===== config.mk =====
export PLATFORM = asap7
export DESIGN_NAME = sd_block_dma
export DESIGN_NICKNAME = d
export VERILOG_FILES = /design/src/rtl/sd_dma_pkg.sv /design/src/rtl/sd_dma_watchdog.sv /design/src/rtl/sd_block_dma.sv
export SDC_FILE = /design/constraint.sdc
export NUM_CORES = 1
export LEC_CHECK = 0
export ABC_AREA = 1
export BUFFER_PORTS_ARGS = -buffer_cell BUFx2_ASAP7_75t_R
export CAP_MARGIN = 20
export CORE_ASPECT_RATIO = 1.2
export CORE_MARGIN = 2.5
export CORE_UTILIZATION = 53
export CORNER = TC
export DETAILED_ROUTE_END_ITERATION = 12
export HOLD_SLACK_MARGIN = 12.0
export PLACE_DENSITY = 0.82
export SYNTH_ARGS = -nofsm -noshare
export SYNTH_HDL_FRONTEND = slang
export SYNTH_SLANG_ARGS = --single-unit
export TNS_END_PERCENT = 10

===== constraint.sdc =====
# times in ps, capacitances in fF
create_clock -name clk -period 495 [get_ports clk]
set_input_delay 49.5 -clock clk [delete_from_list [all_inputs] [get_ports clk]]
set_output_delay 49.5 -clock clk [all_outputs]
set_load 1 [all_outputs]

===== src/rtl/sd_dma_pkg.sv =====
// Shared types and constants for the SD block DMA engine (sd_block_dma).
package sd_dma_pkg;

   typedef enum logic [2:0] {
      StIdle,
      StIssue,
      StWaitOp,
      StXfer,
      StDone
   } dma_state_e;

   localparam logic        DIR_LOAD       = 1'b0;
   localparam logic        DIR_STORE      = 1'b1;
   localparam int unsigned SD_BLOCK_WORDS = 256;
   localparam int unsigned IDX_W          = 9;

   // RAM word address for a block index; wraps modulo 2^16.
   function automatic logic [15:0] ram_word_addr(input logic [15:0] base,
                                                 input logic [IDX_W-1:0] idx);
      return base + {7'd0, idx};
   endfunction

endpackage


===== src/rtl/sd_dma_watchdog.sv =====
// Loadable down-counter guarding the wait for the SD operation acknowledge.
module sd_dma_watchdog #(
   parameter int unsigned Count = 1023
) (
   input  logic clk,
   input  logic rst,
   input  logic load,
   input  logic en,
   output logic expired
);

   localparam int unsigned W = $clog2(Count + 1);

   logic [W-1:0] cnt_q, cnt_d;

   // Loaded with Count-1 so expiry lands on the Count-th enabled cycle.
   always_comb begin
      cnt_d = cnt_q;
      if (load) begin
         cnt_d = W'(Count - 1);
      end else if (en && (cnt_q != '0)) begin
         cnt_d = cnt_q - 1'b1;
      end
   end

   always_ff @(posedge clk) begin
      if (rst) begin
         cnt_q <= '0;
      end else begin
         cnt_q <= cnt_d;
      end
   end

   assign expired = en && (cnt_q == '0);

endmodule


===== src/rtl/sd_block_dma.sv =====
// Block transfer engine between the SD storage port and processor RAM.
// Optional WAIT_OP watchdog enabled by defining SD_DMA_TIMEOUT_EN.
module sd_block_dma
   import sd_dma_pkg::*;
#(
   parameter int unsigned BLOCK_WORDS    = SD_BLOCK_WORDS,
   parameter int unsigned TIMEOUT_CYCLES = 1023
) (
   input  logic        clk,
   input  logic        rst,
   input  logic        start,
   input  logic        dir,
   input  logic [15:0] cmd_file,
   input  logic [15:0] cmd_block,
   input  logic [15:0] ram_base,
   output logic        busy,
   output logic        done,
   output logic        err,
   output logic        load_op,
   output logic        stor_op,
   output logic [15:0] file_no,
   output logic [15:0] block_addr,
   output logic [7:0]  addr_proc,
   output logic        we_proc,
   output logic [15:0] wd_proc,
   input  logic [15:0] io_q,
   input  logic        op_complete,
   output logic [15:0] ram_addr,
   output logic        ram_we,
   output logic [15:0] ram_wd,
   input  logic [15:0] ram_q
);

   localparam logic [IDX_W-1:0] IdxEnd  = IDX_W'(BLOCK_WORDS);
   localparam logic [IDX_W-1:0] IdxLast = IDX_W'(BLOCK_WORDS - 1);

   dma_state_e       state_q, state_d;
   logic             dir_q, dir_d;
   logic [15:0]      base_q, base_d;
   logic [IDX_W-1:0] idx_q, idx_d;
   logic             busy_q, busy_d;
   logic             done_q, done_d;
   logic             err_q, err_d;
   logic             load_op_q, load_op_d;
   logic             stor_op_q, stor_op_d;
   logic [15:0]      file_no_q, file_no_d;
   logic [15:0]      block_addr_q, block_addr_d;
   logic [7:0]       addr_proc_q, addr_proc_d;
   logic             we_proc_q, we_proc_d;
   logic [15:0]      ram_addr_q, ram_addr_d;
   logic             ram_we_q, ram_we_d;

   logic wd_load, wd_en, wd_expired;

`ifdef SD_DMA_TIMEOUT_EN
   sd_dma_watchdog #(
      .Count(TIMEOUT_CYCLES)
   ) u_watchdog (
      .clk    (clk),
      .rst    (rst),
      .load   (wd_load),
      .en     (wd_en),
      .expired(wd_expired)
   );
`else
   logic unused_wd;
   assign unused_wd  = ^{wd_load, wd_en, TIMEOUT_CYCLES};
   assign wd_expired = 1'b0;
`endif

   always_comb begin
      state_d      = state_q;
      dir_d        = dir_q;
      base_d       = base_q;
      idx_d        = idx_q;
      busy_d       = busy_q;
      file_no_d    = file_no_q;
      block_addr_d = block_addr_q;
      addr_proc_d  = addr_proc_q;
      ram_addr_d   = ram_addr_q;
      done_d       = 1'b0;
      err_d        = 1'b0;
      load_op_d    = 1'b0;
      stor_op_d    = 1'b0;
      we_proc_d    = 1'b0;
      ram_we_d     = 1'b0;
      wd_load      = 1'b0;
      wd_en        = 1'b0;

      unique case (state_q)
         StIdle: begin
            if (start) begin
               state_d      = StIssue;
               dir_d        = dir;
               base_d       = ram_base;
               file_no_d    = cmd_file;
               block_addr_d = cmd_block;
               idx_d        = '0;
               busy_d       = 1'b1;
               load_op_d    = (dir == DIR_LOAD);
               stor_op_d    = (dir == DIR_STORE);
            end
         end

         StIssue: begin
            state_d = StWaitOp;
            wd_load = 1'b1;
         end

         StWaitOp: begin
            wd_en = 1'b1;
            if (op_complete) begin
               state_d     = StXfer;
               idx_d       = '0;
               addr_proc_d = '0;
               ram_addr_d  = base_q;
            end else if (wd_expired) begin
               state_d = StDone;
               done_d  = 1'b1;
               err_d   = 1'b1;
            end
         end

         StXfer: begin
            if (idx_q != IdxEnd) begin
               idx_d = idx_q + 1'b1;
               if (idx_q != IdxLast) begin
                  addr_proc_d = idx_q[7:0] + 8'd1;
               end
               // Load writes word idx_q to RAM next cycle; store commits word idx_q to
               // SD next cycle while RAM is already addressed for the following word.
               if (dir_q == DIR_LOAD) begin
                  ram_we_d   = 1'b1;
                  ram_addr_d = ram_word_addr(base_q, idx_q);
               end else begin
                  we_proc_d  = 1'b1;
                  ram_addr_d = ram_word_addr(base_q, idx_q + 1'b1);
               end
            end else begin
               state_d = StDone;
               done_d  = 1'b1;
            end
         end

         StDone: begin
            state_d = StIdle;
            busy_d  = 1'b0;
         end

         default: begin
            state_d = StIdle;
            busy_d  = 1'b0;
         end
      endcase
   end

   always_ff @(posedge clk) begin
      if (rst) begin
         state_q      <= StIdle;
         dir_q        <= DIR_LOAD;
         base_q       <= '0;
         idx_q        <= '0;
         busy_q       <= 1'b0;
         done_q       <= 1'b0;
         err_q        <= 1'b0;
         load_op_q    <= 1'b0;
         stor_op_q    <= 1'b0;
         file_no_q    <= '0;
         block_addr_q <= '0;
         addr_proc_q  <= '0;
         we_proc_q    <= 1'b0;
         ram_addr_q   <= '0;
         ram_we_q     <= 1'b0;
      end else begin
         state_q      <= state_d;
         dir_q        <= dir_d;
         base_q       <= base_d;
         idx_q        <= idx_d;
         busy_q       <= busy_d;
         done_q       <= done_d;
         err_q        <= err_d;
         load_op_q    <= load_op_d;
         stor_op_q    <= stor_op_d;
         file_no_q    <= file_no_d;
         block_addr_q <= block_addr_d;
         addr_proc_q  <= addr_proc_d;
         we_proc_q    <= we_proc_d;
         ram_addr_q   <= ram_addr_d;
         ram_we_q     <= ram_we_d;
      end
   end

   assign busy       = busy_q;
   assign done       = done_q;
   assign err        = err_q;
   assign load_op    = load_op_q;
   assign stor_op    = stor_op_q;
   assign file_no    = file_no_q;
   assign block_addr = block_addr_q;
   assign addr_proc  = addr_proc_q;
   assign we_proc    = we_proc_q;
   assign ram_addr   = ram_addr_q;
   assign ram_we     = ram_we_q;
   // Read data flows straight through in the write cycle so each word moves at 1/cycle.
   assign wd_proc    = we_proc_q ? ram_q : 16'h0000;
   assign ram_wd     = ram_we_q ? io_q : 16'h0000;

endmodule


===== asap7_excerpts/config.mk =====
# Excerpt of asap7/config.mk
# The design's config.mk overrides what is set with ?=.
export DONT_USE_CELLS          = *x1p*_ASAP7* *xp*_ASAP7*
export DONT_USE_CELLS          += SDF* ICG*
export PLACE_DENSITY ?= 0.60
export MIN_ROUTING_LAYER       ?= M2
export MIN_CLK_ROUTING_LAYER   ?= M4
export MAX_ROUTING_LAYER       ?= M7

===== asap7_excerpts/tech.lef =====
# Excerpt of asap7/lef/asap7_tech_1x_201209.lef
LAYER M2
  TYPE ROUTING ;
  DIRECTION HORIZONTAL ;
  WIDTH 0.018 ;
  PITCH 0.045 0.036 ;
END M2
LAYER M3
  TYPE ROUTING ;
  DIRECTION VERTICAL ;
  PITCH 0.036 ;
  WIDTH 0.018 ;
END M3
LAYER M4
  TYPE ROUTING ;
  DIRECTION HORIZONTAL ;
  PITCH 0.048 ;
  WIDTH 0.024 ;
END M4
LAYER M5
  TYPE ROUTING ;
  DIRECTION VERTICAL ;
  PITCH 0.048 ;
  WIDTH 0.024 ;
END M5
LAYER M6
  TYPE ROUTING ;
  DIRECTION HORIZONTAL ;
  PITCH 0.064 ;
  WIDTH 0.032 ;
END M6
LAYER M7
  TYPE ROUTING ;
  DIRECTION VERTICAL ;
  PITCH 0.064 ;
  WIDTH 0.032 ;
  TYPE ROUTING ;
  DIRECTION VERTICAL ;
END M7
# Excerpt of asap7/lef/asap7sc7p5t_28_R_1x_220121a.lef
SITE asap7sc7p5t
  CLASS CORE ;
  SIZE 0.054 BY 0.270 ;
END asap7sc7p5t

===== asap7_excerpts/setRC.tcl =====
# Excerpt of asap7/setRC.tcl
# kohm/um and fF/um, for estimates until the routed wires are extracted.
set_layer_rc -layer M2 -resistance 4.62311E-02 -capacitance 1.84542E-01
set_layer_rc -layer M3 -resistance 3.63251E-02 -capacitance 1.53955E-01
set_layer_rc -layer M4 -resistance 2.03083E-02 -capacitance 1.89434E-01
set_layer_rc -layer M5 -resistance 1.93005E-02 -capacitance 1.71593E-01
set_layer_rc -layer M6 -resistance 1.18619E-02 -capacitance 1.76146E-01
set_layer_rc -layer M7 -resistance 1.25311E-02 -capacitance 1.47030E-01
set_wire_rc -signal -resistance 3.23151E-02 -capacitance 1.73323E-01
set_wire_rc -clock -resistance 5.13971E-02 -capacitance 1.44549E-01

===== asap7_excerpts/cells.lib =====
/* An excerpt, not the whole library; the values are those that the flow read. Cells: for some kinds
   of gate, the type with the most instances after synthesis of run 1. Some cells of the worst setup
   path after synthesis of run 1 are included. Delay tables are given for some arcs of that path.
   Further tables are examples, with their first few index points only. All files have the units and
   conditions of the first. Other cells, attributes and tables are omitted. */
/* asap7/lib/NLDM/asap7sc7p5t_AO_RVT_TT_nldm_211120.lib.gz */
library (asap7sc7p5t_AO_RVT_TT_nldm_211120) {
  delay_model : table_lookup;
  capacitive_load_unit (1,ff);
  leakage_power_unit : "1pW";
  time_unit : "1ps";
  voltage_unit : "1V";
  nom_temperature : 25;
  nom_voltage : 0.7;
  operating_conditions (PVT_0P7V_25C) {
    process : 1;
    temperature : 25;
    voltage : 0.7;
  }
  lu_table_template (delay_template_7x7_x1) {
    variable_1 : input_net_transition;
    variable_2 : total_output_net_capacitance;
  }
  cell (AOI21x1_ASAP7_75t_R) {
    area : 0.11664;
    leakage_power () {
      value : 126.959;
    }
    pin (Y) {
      direction : output;
      function : "(!A1 * !B) + (!A2 * !B)";
      max_capacitance : 23.04;
      timing () {
        related_pin : "A2";
        timing_sense : negative_unate;
        timing_type : combinational;
        cell_fall (delay_template_7x7_x1) {
          index_1 ("5, 10, 20, 40, 80, 160, 320");
          index_2 ("0.36, 0.72, 1.44, 2.88, 5.76, 11.52, 23.04");
          values ( \
            "6.73673, 7.811, 9.91174, 14.0489, 22.2616, 38.611, 71.2848", \
            "7.90629, 9.02455, 11.1392, 15.2868, 23.5011, 39.8788, 72.515", \
            "9.68339, 10.9649, 13.3614, 17.7008, 25.9404, 42.3269, 74.9015", \
            "12.2613, 13.8808, 16.7794, 21.8327, 30.7354, 47.1422, 79.8268", \
            "15.6422, 17.7701, 21.5903, 27.9274, 38.5339, 56.5924, 89.5696", \
            "19.6547, 22.5813, 27.8031, 36.315, 50.07, 71.9554, 108.557", \
            "24.397, 28.3656, 35.4219, 46.8271, 65.4933, 93.9671, 138.275" \
          );
        }
      }
    }
    pin (A1) {
      direction : input;
      capacitance : 1.11252;
    }
    pin (A2) {
      direction : input;
      capacitance : 0.963289;
    }
    pin (B) {
      direction : input;
      capacitance : 1.13437;
    }
  }
}
/* asap7/lib/NLDM/asap7sc7p5t_INVBUF_RVT_TT_nldm_220122.lib.gz */
library (asap7sc7p5t_INVBUF_RVT_TT_nldm_211120) {
  cell (INVx1_ASAP7_75t_R) {
    area : 0.04374;
    leakage_power () {
      value : 51.1588;
    }
    pin (Y) {
      direction : output;
      function : "!A";
      max_capacitance : 46.08;
    }
    pin (A) {
      direction : input;
      capacitance : 0.619928;
    }
  }
}
/* asap7/lib/NLDM/asap7sc7p5t_OA_RVT_TT_nldm_211120.lib.gz */
library (asap7sc7p5t_OA_RVT_TT_nldm_211120) {
  cell (OA21x2_ASAP7_75t_R) {
    area : 0.10206;
    leakage_power () {
      value : 177.822;
    }
    pin (Y) {
      direction : output;
      function : "(A1 * B) + (A2 * B)";
      max_capacitance : 92.16;
    }
    pin (A1) {
      direction : input;
      capacitance : 0.554684;
    }
    pin (A2) {
      direction : input;
      capacitance : 0.584891;
    }
    pin (B) {
      direction : input;
      capacitance : 0.572654;
    }
  }
}
/* asap7/lib/NLDM/asap7sc7p5t_SEQ_RVT_TT_nldm_220123.lib */
library (asap7sc7p5t_SEQ_RVT_TT_nldm_220123) {
  power_lut_template (passive_power_template_7x1) {
    variable_1 : input_transition_time;
  }
  cell (DFFHQNx1_ASAP7_75t_R) {
    area : 0.2916;
    leakage_power () {
      value : 229.737;
    }
    pin (QN) {
      direction : output;
      function : "IQN";
      max_capacitance : 46.08;
    }
    pin (CLK) {
      direction : input;
      capacitance : 0.474736;
      internal_power () {
        when : "(!D * !QN)";
        fall_power (passive_power_template_7x1) {
          index_1 ("5, 10");
          values ( \
            "0.573837, 0.570405" \
          );
        }
      }
    }
    pin (D) {
      direction : input;
      capacitance : 0.558822;
    }
    ff (IQN,IQNN) {
      clocked_on : "CLK";
      next_state : "!D";
    }
  }
}
/* asap7/lib/NLDM/asap7sc7p5t_SIMPLE_RVT_TT_nldm_211120.lib.gz */
library (asap7sc7p5t_SIMPLE_RVT_TT_nldm_211120) {
  lu_table_template (delay_template_7x7_x1) {
    variable_1 : input_net_transition;
    variable_2 : total_output_net_capacitance;
  }
  cell (AND2x2_ASAP7_75t_R) {
    area : 0.08748;
    leakage_power () {
      value : 149.786;
    }
    pin (Y) {
      direction : output;
      function : "(A * B)";
      max_capacitance : 92.16;
    }
    pin (A) {
      direction : input;
      capacitance : 0.483326;
    }
    pin (B) {
      direction : input;
      capacitance : 0.526322;
    }
  }
  cell (NAND3x1_ASAP7_75t_R) {
    area : 0.16038;
    pin (Y) {
      direction : output;
      function : "(!A) + (!B) + (!C)";
      max_capacitance : 46.08;
      timing () {
        related_pin : "C";
        timing_sense : negative_unate;
        timing_type : combinational;
        cell_rise (delay_template_7x7_x1) {
          index_1 ("5, 10, 20, 40, 80, 160, 320");
          index_2 ("0.72, 1.44, 2.88, 5.76, 11.52, 23.04, 46.08");
          values ( \
            "14.3308, 17.3499, 23.2327, 34.827, 57.7719, 103.452, 194.66", \
            "15.9856, 19.0814, 24.9986, 36.5961, 59.5413, 105.156, 196.358", \
            "19.6811, 22.6392, 28.6298, 40.2917, 63.1723, 108.762, 199.952", \
            "26.6235, 30.1082, 36.1532, 47.869, 70.7125, 116.105, 207.285", \
            "36.7988, 41.532, 49.5741, 63.0494, 86.2338, 131.619, 222.094", \
            "51.4997, 57.6009, 69.02, 86.9376, 115.85, 161.586, 252.405", \
            "73.8388, 82.1923, 96.8506, 121.216, 160.537, 220.187, 313.753" \
          );
        }
      }
    }
    pin (A) {
      direction : input;
      capacitance : 1.29358;
    }
    pin (B) {
      direction : input;
      capacitance : 1.26033;
    }
    pin (C) {
      direction : input;
      capacitance : 1.208;
    }
  }
  cell (NOR2x2_ASAP7_75t_R) {
    area : 0.1458;
    pin (Y) {
      direction : output;
      function : "(!A * !B)";
      max_capacitance : 92.16;
      timing () {
        related_pin : "A";
        timing_sense : negative_unate;
        timing_type : combinational;
        cell_fall (delay_template_7x7_x1) {
          index_1 ("5, 10, 20, 40, 80, 160, 320");
          index_2 ("1.44, 2.88, 5.76, 11.52, 23.04, 46.08, 92.16");
          values ( \
            "8.76278, 11.2455, 16.0231, 25.4734, 44.2764, 81.7924, 156.787", \
            "10.4477, 12.9059, 17.7242, 27.2258, 45.9804, 83.4659, 158.431", \
            "13.5865, 16.426, 21.2654, 30.7164, 49.3939, 86.9304, 161.945", \
            "18.053, 21.9103, 27.9938, 37.7915, 56.8479, 94.0475, 168.771", \
            "24.284, 29.2631, 37.7358, 50.7992, 71.1425, 108.77, 183.167", \
            "32.8852, 39.7277, 51.1371, 69.0059, 96.1744, 137.75, 212.391", \
            "44.9719, 53.9471, 69.1675, 93.7369, 130.099, 186.405, 269.296" \
          );
        }
      }
    }
    pin (A) {
      direction : input;
      capacitance : 1.93079;
    }
    pin (B) {
      direction : input;
      capacitance : 2.05083;
    }
  }
}

# ---- Cells and area after synthesis of run 1, for the excerpt's cell types
# cell_type count area_um2
set synth_cell_usage {}
lappend synth_cell_usage {INVx1 108 4.724}
lappend synth_cell_usage {OA21x2 98 10.002}
lappend synth_cell_usage {DFFHQNx1 91 26.536}
lappend synth_cell_usage {AOI21x1 52 6.065}
lappend synth_cell_usage {AND2x2 43 3.762}
lappend synth_cell_usage {NAND3x1 4 0.642}
lappend synth_cell_usage {NOR2x2 4 0.583}
lappend synth_cell_usage {{other types (23)} 222 21.987}
lappend synth_cell_usage {total 622 74.300}

# ---- Worst setup path after synthesis of run 1, arc by arc
# No wires, ideal clock.
dict set report synth_launch {
  kind {register -> register}
  launch_clk_at_ps 0.0
}
# cell_type pins edge_in_out input_transition_ps fanout load_fF cell_delay_ps
set synth_path_arcs {}
lappend synth_path_arcs {DFFHQNx1 {CLK to QN} {rise to rise} 0.0 1 0.53 43.9}
lappend synth_path_arcs {BUFx2 {A to Y} {rise to rise} 16.1 8 5.55 29.9}
lappend synth_path_arcs {BUFx2 {A to Y} {rise to rise} 28.0 10 8.73 39.7}
lappend synth_path_arcs {XOR2x2 {A to Y} {rise to fall} 41.9 2 1.94 35.7}
lappend synth_path_arcs {NAND2x1 {B to Y} {fall to rise} 14.2 1 1.49 14.9}
lappend synth_path_arcs {FAx1 {CI to CON} {rise to fall} 21.1 1 1.49 23.9}
lappend synth_path_arcs {FAx1 {CI to CON} {fall to rise} 35.9 3 2.10 39.5}
lappend synth_path_arcs {INVx1 {A to Y} {rise to fall} 58.9 1 1.49 20.9}
lappend synth_path_arcs {FAx1 {CI to CON} {fall to rise} 23.3 1 0.62 23.3}
lappend synth_path_arcs {INVx1 {A to Y} {rise to fall} 35.1 2 1.72 18.0}
lappend synth_path_arcs {NAND3x1 {C to Y} {fall to rise} 19.9 2 1.52 22.9}
lappend synth_path_arcs {AOI21x1 {A2 to Y} {rise to fall} 27.2 2 1.87 16.0}
lappend synth_path_arcs {NAND2x1 {A to Y} {fall to rise} 19.6 2 2.85 24.3}
lappend synth_path_arcs {NOR2x2 {A to Y} {rise to fall} 32.9 3 3.39 20.9}
lappend synth_path_arcs {INVx2 {A to Y} {fall to rise} 22.0 1 0.96 10.2}
lappend synth_path_arcs {AOI21x1 {A2 to Y} {rise to fall} 10.7 2 1.48 11.4}
lappend synth_path_arcs {OR2x2 {B to Y} {fall to fall} 17.0 1 0.96 25.2}
lappend synth_path_arcs {AOI21x1 {A2 to Y} {fall to rise} 10.4 1 0.56 11.1}
dict set report synth_path_end {
  arrival_time_ps 431.8
  required_time_ps 474.4
  setup_slack_ps 42.7
}

==> impl_metrics.py, run 1 <==
metrics = {
    "setup_path": {
        "r2r_slack_ps": 28,
        "crit_start": "idx_q[1]",
        "slowest_stage": "DFFHQNx1",
        "r2r_cells": 18,
        "critical_path.cell_chain": "NAND2x1, INVx1, NOR2x1, NOR2x1, AO21x1, FAx1, FAx1, INVx1, FAx1, INVx1, NAND3x1, AOI21x1, NAND2x1, NOR2x2, INVx2, AOI21x1, OR2x2, AOI21x1",
        "endpoint": "ram_addr[12]",
        "path_buf_inv": 4,
        "startpoint_type": "flip-flop",
        "r2r-end": "ram_addr[12]",
        "path_depth": 18,
        "criticalPathCategory": "flip-flop to flip-flop",
        "cp_slowest_stage_delay_ps": 76,
        "timing.rr.start": "idx_q[1]",
        "crit_family": "simple AND/OR/NAND/NOR gates",
        "worstPathArrival_ps": 522,
        "cp_max_fo": 4,
        "end_kind": "flip-flop",
        "critical_path_required_ps": 550,
    },
    "floorplan": {
        "rows": 47,
        "dieWidth_um": 15.8,
        "start_util_pct": 54.5,
        "coreArea_sq_um": 136,
        "die_y_um": 18.0,
        "pin_count": 180,
        "die-area_sq_um": 284,
    },
    "place": {
        "io_buffers": 178,
        "place.gp.congestion": 0.568,
        "dpl_cell_area_sq_um": 88.4,
        "hpwl_mm": 1.50,
    },
    "routing": {
        "detailroute.via_count": 5918,
        "avgRoutedWirePerCell_um": 2.02,
        "routed_wl_mm": 1.89,
        "dr.pass1.iters": 4,
        "via_per_inst": 6.30,
        "ant_nets": 0,
        "drc": 0,
        "initialDrtViolationCount": 82,
    },
    "timing": {
        "grt_setup_unrepaired": "false",
        "max_freq_mhz": 2140,
        "report.final.hold_viol_count": 0,
        "report.final.setup_viol": 0,
        "finalCriticalPeriod_ps": 467,
        "drv_slew": 0,
        "worst_pin_slew_ps": 226,
        "slew_headroom_pct": 29.4,
        "period_share_pct": 94.4,
        "hold_slack_ps": 16.1,
        "fin_tns_setup_ps": 0,
        "fin_skew_ps": 4.83,
    },
    "yosys": {
        "synth.distinct_cells": 30,
        "yosys-top-cells-area": "DFFHQNx1, OA21x2, AOI21x1",
        "yosysWarnings": 1,
        "netlist_top_cells_count": "INVx1, OA21x2, DFFHQNx1, AOI21x1, AND2x2",
        "synth_ff_type": "DFFHQNx1",
        "async_flop_share_pct": 0,
        "synth_area_sq_um": 74.3,
        "ys_seq_area_share_pct": 35.7,
        "synth_top_area_share_pct": 35.7,
        "synth_most_common_cell": "INVx1",
        "syn-num-nets": 710,
        "syn-instance-count": 622,
        "synth.ff_latch_count": 91,
        "synth_top_area_cell": "DFFHQNx1",
        "syn_avg_cell_area_sq_um": 0.119,
    },
    "clock_tree": {
        "clk_pin_slew_ps": 33,
        "clock_sinks": 91,
        "clockBufferDepth": 2,
        "htree_num_levels": 3,
        "cts_buffers": 9,
        "cts_tree": "built",
        "clk_latency_ps": 67,
        "cts_root_buf": "BUFx4",
    },
    "final_layout": {
        "utilization_pct": 69.8,
        "antennaDiodeCount": 0,
        "final_area_sq_um": 95.2,
        "num-fill-cells": 665,
        "syn_to_final_growth_pct": 28.1,
        "seqCellArea_sq_um": 26.6,
        "final_nets": 928,
        "drive_above_1_share_pct": 52.1,
        "multi_input_area_sq_um": 40.1,
    },
    "power": {
        "powerDensity_nw_per_um2": 6560,
        "leakage_uw": 0.0897,
        "p_total_uw": 624,
        "ir_drop_v": 0.00214,
    },
    "global_routing": {
        "grt_pass1_wl_mm": 2.93,
        "grtUsageTotal_pct": 7.90,
        "grt_overflow": 0,
        "grt_pass1_vias": 5751,
        "grt_max_degree": 61,
    },
    "worst_hold_path": {
        "worst_hold_path.num_cells": 3,
        "hp-class": "primary input to flip-flop",
    },
    "outcome": {
        "status": "finished clean",
    },
    "flow_run": {
        "cap_violations": 0,
    },
}
per-layer routing:
layer,vias to the layer above,wire length (um),track usage [%]
M1,2398,-,-
M2,3030,638,15.0
M3,409,859,15.5
M4,81,297,5.31
M5,0,97,2.87
M6,0,0,0
M7,-,0,0
sequential cells by signal, summed over array words and instances, names as in the netlist:
register / cells
stor_op: 1
busy: 1
dir_q: 1
state_q: 3
file_no: 16
ram_addr: 16
we_proc: 1
block_addr: 16
addr_proc: 8
ram_we: 1
load_op: 1
base_q: 16
idx_q: 9
done: 1
logic make-up (layout without fill, tap and decap cells):
| logic type | Yosys count | in the layout | share of synthesized area (%) |
|---|---|---|---|
| AOI/OAI and AO/OA | 206 | 206 | 29.6 |
| other | 1 | 1 | 0.0589 |
| xor gates and xnor gates | 12 | 12 | 2.59 |
| DFF | 91 | 91 | 35.7 |
| adders and majority gates | 3 | 3 | 0.824 |
| and+or+nand+nor | 161 | 161 | 21.0 |
| buffers and inverters | 148 | 371 | 10.3 |
cell type report:
type / instances / share of cell area, %
inverters: 115 / 5.42
tie cells: 1 / 0.0460
well taps: 94 / 2.88
clock inverters: 6 / 1.65
flip-flops and latches: 91 / 27.9
multi-input cells: 382 / 42.1
repair buffers: 240 / 18.6
clock buffers: 10 / 1.42
worst min path at each step:
stage	start	to	slack, ps
after floorplan	dir	load_op	47
after global placement	busy	busy	64
after detailed placement	busy	busy	64
after CTS	cmd_block[14]	block_addr[14]	15
after global routing	cmd_block[12]	block_addr[12]	12
final	cmd_block[11]	block_addr[11]	16
through the flow:
step	cells	setup slack, ps
floorplan	622	42.7
global placement	871	40.3
detailed placement	871	27.0
CTS	937	24.3
global route	939	2.20
finish	939	27.9
worst min-delay path, stage by stage:
cell and delay [ps]:
BUFx2 15, BUFx2 17, OA21x2 22
cells in the final DEF (no fill, tap or decap), drive strengths merged, types with 5 or more instances in the layout:
master,Yosys,routed
AND2,43,43
NAND3,5,5
DFFHQN,91,91
OA211,6,6
AO21,25,25
NAND2,48,48
NOR2,39,39
AOI21,52,52
OR3,9,9
AND3,8,8
BUF,33,250
OAI21,22,22
OA21,98,98
XOR2,11,11
INV,115,117
report_power, final:
part	total [uW]	internal [uW]	switching [uW]
clock network	152	62.8	89.2
logic	198	97.9	99.9
registers	274	259	15.2
total	624	420	204
what timing repair did:
action,CTS,global route
setup buffers,0,1
gates resized for setup,0,1
hold endpoints to repair,50,1
hold buffers,50,1
endpoints found under the setup margin,0,1
Note: power is estimated with default switching activity, not from simulation.
==> run 2, diff against run 1 <==
--- a/config.mk
+++ b/config.mk
@@ -5,7 +5,6 @@
 export SDC_FILE = /design/constraint.sdc
 export NUM_CORES = 1
 export LEC_CHECK = 0
-export ABC_AREA = 1
 export BUFFER_PORTS_ARGS = -buffer_cell BUFx2_ASAP7_75t_R
 export CAP_MARGIN = 20
 export CORE_ASPECT_RATIO = 1.2
@@ -14,7 +13,7 @@
 export CORNER = TC
 export DETAILED_ROUTE_END_ITERATION = 12
 export HOLD_SLACK_MARGIN = 12.0
-export PLACE_DENSITY = 0.82
+export PLACE_DENSITY = 0.83
 export SYNTH_ARGS = -nofsm -noshare
 export SYNTH_HDL_FRONTEND = slang
 export SYNTH_SLANG_ARGS = --single-unit
==> run 2 against run 1 <==
Net effect:
- fmax down 2.1%
- worst hold slack better by 5.7 ps
- utilization decreased by 1.6 points
- register-to-register slack worse by 9.9 ps
==> impl_metrics.py, run 2 <==
metrics = {
    "setup_path": {
        "criticalPathCategory": "flip-flop to flip-flop",
        "slowest_stage": "DFFHQNx1",
        "critPathMostFrequentCell": "FAx1",
        "cp_max_fo": 5,
        "critical_path_required_ps": 550,
        "critical_path.cell_chain": "XNOR2x2, OR2x2, FAx1, FAx1, INVx1, FAx1, INVx1, MAJx2, MAJx2, AO221x1, AND4x2, AND5x1, OR4x2",
        "path_buf_inv": 2,
        "end_kind": "flip-flop",
        "worstPathArrival_ps": 532,
        "startpoint_type": "flip-flop",
        "cp_slowest_stage_delay_ps": 71,
        "crit_family": "adder cells",
    },
    "timing": {
        "fin_skew_ps": 4.56,
        "fin_tns_setup_ps": 0,
        "worst_pin_slew_ps": 224,
        "period_share_pct": 96.4,
        "max_freq_mhz": 2100,
        "slew_headroom_pct": 30.0,
        "report.final.setup_viol": 0,
        "drv_slew": 0,
        "finalCriticalPeriod_ps": 477,
        "grt_setup_unrepaired": "false",
        "report.final.hold_viol_count": 0,
    },
    "place": {
        "hpwl_mm": 1.51,
        "place.gp.congestion": 0.558,
        "io_buffers": 178,
    },
    "yosys": {
        "synth_top_area_share_pct": 36.1,
        "syn-instance-count": 604,
        "async_flop_share_pct": 0,
        "ys_seq_area_share_pct": 36.1,
        "synth.ff_latch_count": 91,
        "yosys-top-cells-area": "DFFHQNx1, OA211x2, NAND2x1",
        "synth_area_sq_um": 73.5,
        "netlist_top_cells_count": "INVx1, DFFHQNx1, NAND2x1, OA211x2, AND2x2",
        "synth_ff_type": "DFFHQNx1",
        "synth_top_area_cell": "DFFHQNx1",
        "syn_avg_cell_area_sq_um": 0.122,
        "synth.distinct_cells": 38,
        "syn-num-nets": 692,
        "yosysWarnings": 1,
        "synth_most_common_cell": "INVx1",
    },
    "power": {
        "powerDensity_nw_per_um2": 5680,
        "sw_frac_of_total_pct": 27.6,
        "seqPwrFrac_pct": 48.5,
        "p_switching_uw": 145,
        "power_frac_comb_pct": 21.4,
        "p_int_uw": 381,
        "p_total_uw": 525,
        "ir_drop_v": 0.00281,
        "power_frac_clock_pct": 30.1,
        "leakage_uw": 0.0891,
    },
    "routing": {
        "drc": 0,
        "initialDrtViolationCount": 132,
        "detailroute.via_count": 6075,
        "wl_m2_um": 588,
        "dr.pass1.iters": 4,
        "wl_m4_um": 164,
        "avgRoutedWirePerCell_um": 2.17,
        "ant_nets": 0,
        "routed_wl_mm": 1.97,
        "wl_m3_mm": 1.01,
        "via_per_inst": 6.71,
    },
    "final_layout": {
        "antennaDiodeCount": 0,
        "num-fill-cells": 672,
        "final_nets": 895,
        "final_cell_mix": "BUFx2, INVx1, DFFHQNx1",
        "seqCellArea_sq_um": 26.5,
        "multi_input_area_sq_um": 39.3,
        "syn_to_final_growth_pct": 25.8,
        "layout_commonest_cell": "BUFx2",
        "drive_above_1_share_pct": 53.4,
    },
    "global_routing": {
        "grt_pass1_vias": 5841,
        "grt_overflow": 0,
        "grt_pass1_wl_mm": 3.01,
        "grtUsageTotal_pct": 8.26,
        "grt_max_degree": 86,
    },
    "clock_tree": {
        "cts_root_buf": "BUFx4",
        "clock_sinks": 91,
        "clk_latency_ps": 67,
        "htree_num_levels": 3,
        "post_cts_resized": 0,
        "cts_tree": "built",
        "clk_pin_slew_ps": 28,
        "clockBufferDepth": 2,
        "cts_buffers": 9,
        "postCtsSetupBuffers": 0,
    },
    "floorplan": {
        "coreArea_sq_um": 136,
        "die-area_sq_um": 282,
        "pin_count": 180,
        "dieWidth_um": 15.8,
        "rows": 47,
        "die_y_um": 17.9,
        "start_util_pct": 54.2,
    },
    "worst_hold_path": {
        "hp-class": "primary input to flip-flop",
    },
    "outcome": {
        "status": "finished clean",
    },
    "flow_run": {
        "cap_violations": 0,
    },
}
run 2: cell count changes in the layout (fill, tap and decap cells not counted), moves of 10 or more:
cell | before | now
AND2x2 | 43 | 54
AO21x1 | 25 | 7
AOI21x1 | 52 | 1
INVx1 | 106 | 95
NAND2x1 | 42 | 67
NOR2x1 | 35 | 23
OA211x2 | 6 | 60
OA21x2 | 98 | 30
OAI21x1 | 22 | 8
OR3x1 | 9 | 29
OR4x1 | 0 | 13
XNOR2x2 | 1 | 11
run 2: per-layer routing:
layer,up-vias,global-route usage [%],part of all wire (%)
M4,176,3.23,8.3
M7,-,0,0
M6,2,0,0
M5,2,5.04,11
M1,2393,-,-
M3,400,17.7,51
M2,3102,14.2,30
run 2: timing repair:
| item | in CTS | in global routing |
|---|---|---|
| endpoints found under the setup margin | 0 | 0 |
| hold endpoints to repair | 49 | 1 |
| hold buffers | 49 | 1 |
run 2: cell families after synthesis:
family | after synthesis | share of synthesized area [%]
AO/OA/AOI/OAI | 121 | 19.6
adder cells (fa/ha/maj) | 6 | 1.37
flip-flops | 91 | 36.1
buffers and inverters | 139 | 10.3
XOR/XNOR | 16 | 3.49
other | 1 | 0.0595
AND/OR/NAND/NOR | 230 | 29.0
run 2: worst reg2reg max path, stage delays in order (launching register included):
cell and delay [ps]:
DFFHQNx1 71, XNOR2x2 47, OR2x2 27, FAx1 28, FAx1 26, INVx1 24
FAx1 29, INVx1 18, MAJx2 28, MAJx2 29, AO221x1 31, AND4x2 45
AND5x1 44, OR4x2 20
run 2: area by class of cell:
cell class / count / area share (%)
Multi-Input combinational cell: 373 / 42.5
Tie cell: 1 / 0.0473
Sequential cell: 91 / 28.7
Timing Repair Buffer: 235 / 18.8
Clock buffer: 13 / 2.13
Tap cell: 94 / 2.96
Inverter: 96 / 4.56
Clock inverter: 3 / 0.284
run 2: metrics by stage:
| stage | std cells | utilization, % | cell area (sq um) | setup WS [ps] | hold slack, ps |
|---|---|---|---|---|---|
| after floorplan | 604 | - | 73.5 | 20.5 | 56.3 |
| after global placement | 840 | 63.8 | 86.6 | 30.9 | 59.2 |
| after global routing | 906 | 68.1 | 92.5 | 4.13 | 18.6 |
| after detailed placement | 840 | 63.8 | 86.6 | 24.0 | 59.0 |
| final | 906 | 68.1 | 92.5 | 17.9 | 21.8 |
| after CTS | 905 | 68.1 | 92.4 | 19.3 | 12.0 |
run 2: worst paths after layout:
| check | from | end | slack, ps | depth (start not counted) |
|---|---|---|---|---|
| max | dir_q | ram_addr[12] | 18 | 13 |
| min reg2reg | ram_addr[1] | ram_addr[1] | 59 | 1 |
| min | dir | load_op | 22 | 4 |
| max reg2reg | dir_q | ram_addr[12] | 18 | 13 |
run 2: power by group through the flow:
stage                     Sequential [uW]  Clock (uW)  Combinational [uW]
after detailed placement              264           0                 105
after floorplan                       261           0                76.0
after global placement                264           0                 103
after CTS                             255         158                 113
final                                 255         158                 112
after global routing                  256         164                 119
==> run 3, diff against run 2 <==
--- a/config.mk
+++ b/config.mk
@@ -9,11 +9,11 @@
 export CAP_MARGIN = 20
 export CORE_ASPECT_RATIO = 1.2
 export CORE_MARGIN = 2.5
-export CORE_UTILIZATION = 53
+export CORE_UTILIZATION = 48
 export CORNER = TC
 export DETAILED_ROUTE_END_ITERATION = 12
 export HOLD_SLACK_MARGIN = 12.0
-export PLACE_DENSITY = 0.83
+export PLACE_DENSITY = 0.79
 export SYNTH_ARGS = -nofsm -noshare
 export SYNTH_HDL_FRONTEND = slang
 export SYNTH_SLANG_ARGS = --single-unit
==> constraint.sdc (replaced) <==
# times in ps, capacitances in fF
create_clock -name clk -period 400 [get_ports clk]
set_input_delay 40 -clock clk [delete_from_list [all_inputs] [get_ports clk]]
set_output_delay 40 -clock clk [all_outputs]
set_load 1 [all_outputs]
==> run 3 against run 2 <==
Net effect:
- the run now ends with setup timing unresolved
- total power up 20%
- global-route usage fell by 0.47 points
- sequential power increased by 24%
- largest cell class unchanged
==> impl_metrics.py, run 3 (same netlist as run 2, synthesis figures left out) <==
metrics = {
    "outcome": {
        "status": "finished with violations",
        "violations": "setup timing",
    },
    "routing": {
        "drc": 0,
        "wl_m4_um": 158,
        "via_per_inst": 6.53,
        "initialDrtViolationCount": 99,
        "wl_m2_um": 586,
        "dr.pass1.iters": 4,
        "detailroute.via_count": 6169,
        "routed_wl_mm": 1.98,
        "ant_nets": 0,
        "avgRoutedWirePerCell_um": 2.09,
        "wl_m3_mm": 1.02,
    },
    "place": {
        "place.gp.congestion": 0.561,
        "preCtsSetupSlack_ps": -57.1,
        "dpl_cell_area_sq_um": 89.4,
        "hpwl_mm": 1.56,
        "io_buffers": 178,
        "post-place-cells": 874,
    },
    "final_layout": {
        "final_cell_mix": "BUFx2, INVx1, DFFHQNx1",
        "multi_input_area_sq_um": 39.3,
        "drive_above_1_share_pct": 55.4,
        "layout_commonest_cell": "BUFx2",
        "syn_to_final_growth_pct": 29.8,
        "num-fill-cells": 745,
        "antennaDiodeCount": 0,
        "finalNonFillerCells": 945,
        "seqCellArea_sq_um": 26.5,
        "final_area_sq_um": 95.4,
        "final_nets": 930,
    },
    "power": {
        "sw_frac_of_total_pct": 28.7,
        "leakage_uw": 0.0951,
        "ir_drop_v": 0.00415,
        "powerDensity_nw_per_um2": 6630,
        "power_frac_comb_pct": 22.6,
        "p_total_uw": 633,
        "p_int_uw": 451,
        "power_frac_clock_pct": 27.5,
        "p_switching_uw": 182,
        "seqPwrFrac_pct": 49.8,
    },
    "floorplan": {
        "die-area_sq_um": 302,
        "dieWidth_um": 16.3,
        "rows": 49,
        "start_util_pct": 49.5,
        "pin_count": 180,
        "die_y_um": 18.6,
        "coreArea_sq_um": 149,
    },
    "setup_path": {
        "critical_path_required_ps": 455,
        "timing.rr.start": "dir_q",
        "cp_max_fo": 5,
        "startpoint_type": "flip-flop",
        "worstPathArrival_ps": 517,
        "criticalPathCategory": "flip-flop to flip-flop",
        "end_kind": "flip-flop",
        "crit_start": "dir_q",
    },
    "timing": {
        "max_freq_mhz": 2170,
        "drv_slew": 0,
        "grt_setup_unrepaired": "true",
        "worst_pin_slew_ps": 157,
        "period_share_pct": 115,
        "report.final.setup_viol": 11,
        "slew_headroom_pct": 51.0,
        "report.final.hold_viol_count": 0,
        "layout_setup_ws_ps": -61.2,
        "finalCriticalPeriod_ps": 461,
        "fin_skew_ps": 4.63,
    },
    "clock_tree": {
        "cts_root_buf": "BUFx4",
        "clk_pin_slew_ps": 29,
        "clk_latency_ps": 67,
        "clock_sinks": 91,
        "clockBufferDepth": 2,
        "htree_num_levels": 3,
        "cts_tree": "built",
        "cts_buffers": 9,
    },
    "global_routing": {
        "grt_pass1_wl_mm": 3.03,
        "grt_pass1_vias": 6070,
        "grt_overflow": 0,
        "grtUsageTotal_pct": 7.78,
        "grt_max_degree": 51,
    },
    "worst_hold_path": {
        "hp-class": "primary input to flip-flop",
        "hold_start": "cmd_file[1]",
    },
    "flow_run": {
        "cap_violations": 0,
    },
}
-- run 3: cell types whose count changed in the layout (fill, tap and decap cells not counted), sizes merged --
cell  before  now
BUF      248  282
INV       99  100
-- run 3: area by class of cell --
type                    count  share of cell area [%]
clock inverters             4                   0.382
flip-flops and latches     91                    27.8
inverters                  96                    4.42
repair buffers            270                    21.5
clock buffers              12                    1.62
tie cells                   1                  0.0459
well taps                  98                    3.00
multi-input cells         373                    41.2
-- run 3: power groups by stage --
stage,Combinational [uW],Clock (uW),Sequential (uW)
after floorplan,94.2,0,323
after global placement,132,0,326
after detailed placement,134,0,327
after CTS,144,175,315
after global routing,151,183,317
final,143,174,315
-- run 3: per-layer routing --
metal	vias up	part of all wire [%]	global-route usage, %
M5	0	11	4.60
M7	-	0	0
M4	166	8.0	2.74
M1	2463	-	-
M6	0	0	0
M3	369	51	17.2
M2	3171	30	13.2
-- run 3: final timing paths --
check             cells past startpoint      endpoint  slack [ps]
setup / recovery                     13  ram_addr[12]         -61
hold reg to reg                       1   ram_addr[1]          62
setup reg to reg                     13  ram_addr[12]         -61
hold / removal                        3    file_no[1]          18
-- run 3: timing repair --
action                                  CTS  global route
pin swaps                                 7             3
hold endpoints to repair                 51             0
gates resized for setup                   0             0
endpoints found under the setup margin   10            12
setup buffers                             1             1
hold buffers                             53             0
-- run 3: through the flow --
step / utilization [%] / hold slack [ps] / TNS [ps]
finish: 64.2 / 17.7 / -446
global route: 64.2 / 12.5 / -634
CTS: 64.1 / 15.9 / -346
detailed placement: 60.2 / 60.4 / -263
global placement: 60.2 / 59.8 / -192
floorplan: - / 46.8 / -224
-- run 3: critical path: stages (launching register included) --
cell      delay [ps]
DFFHQNx1          71
XNOR2x2           44
OR2x2             25
FAx1              28
FAx1              27
INVx1             22
FAx1              27
INVx1             18
MAJx2             28
MAJx2             24
AO221x1           29
AND4x2            45
AND5x1            43
OR4x2             19
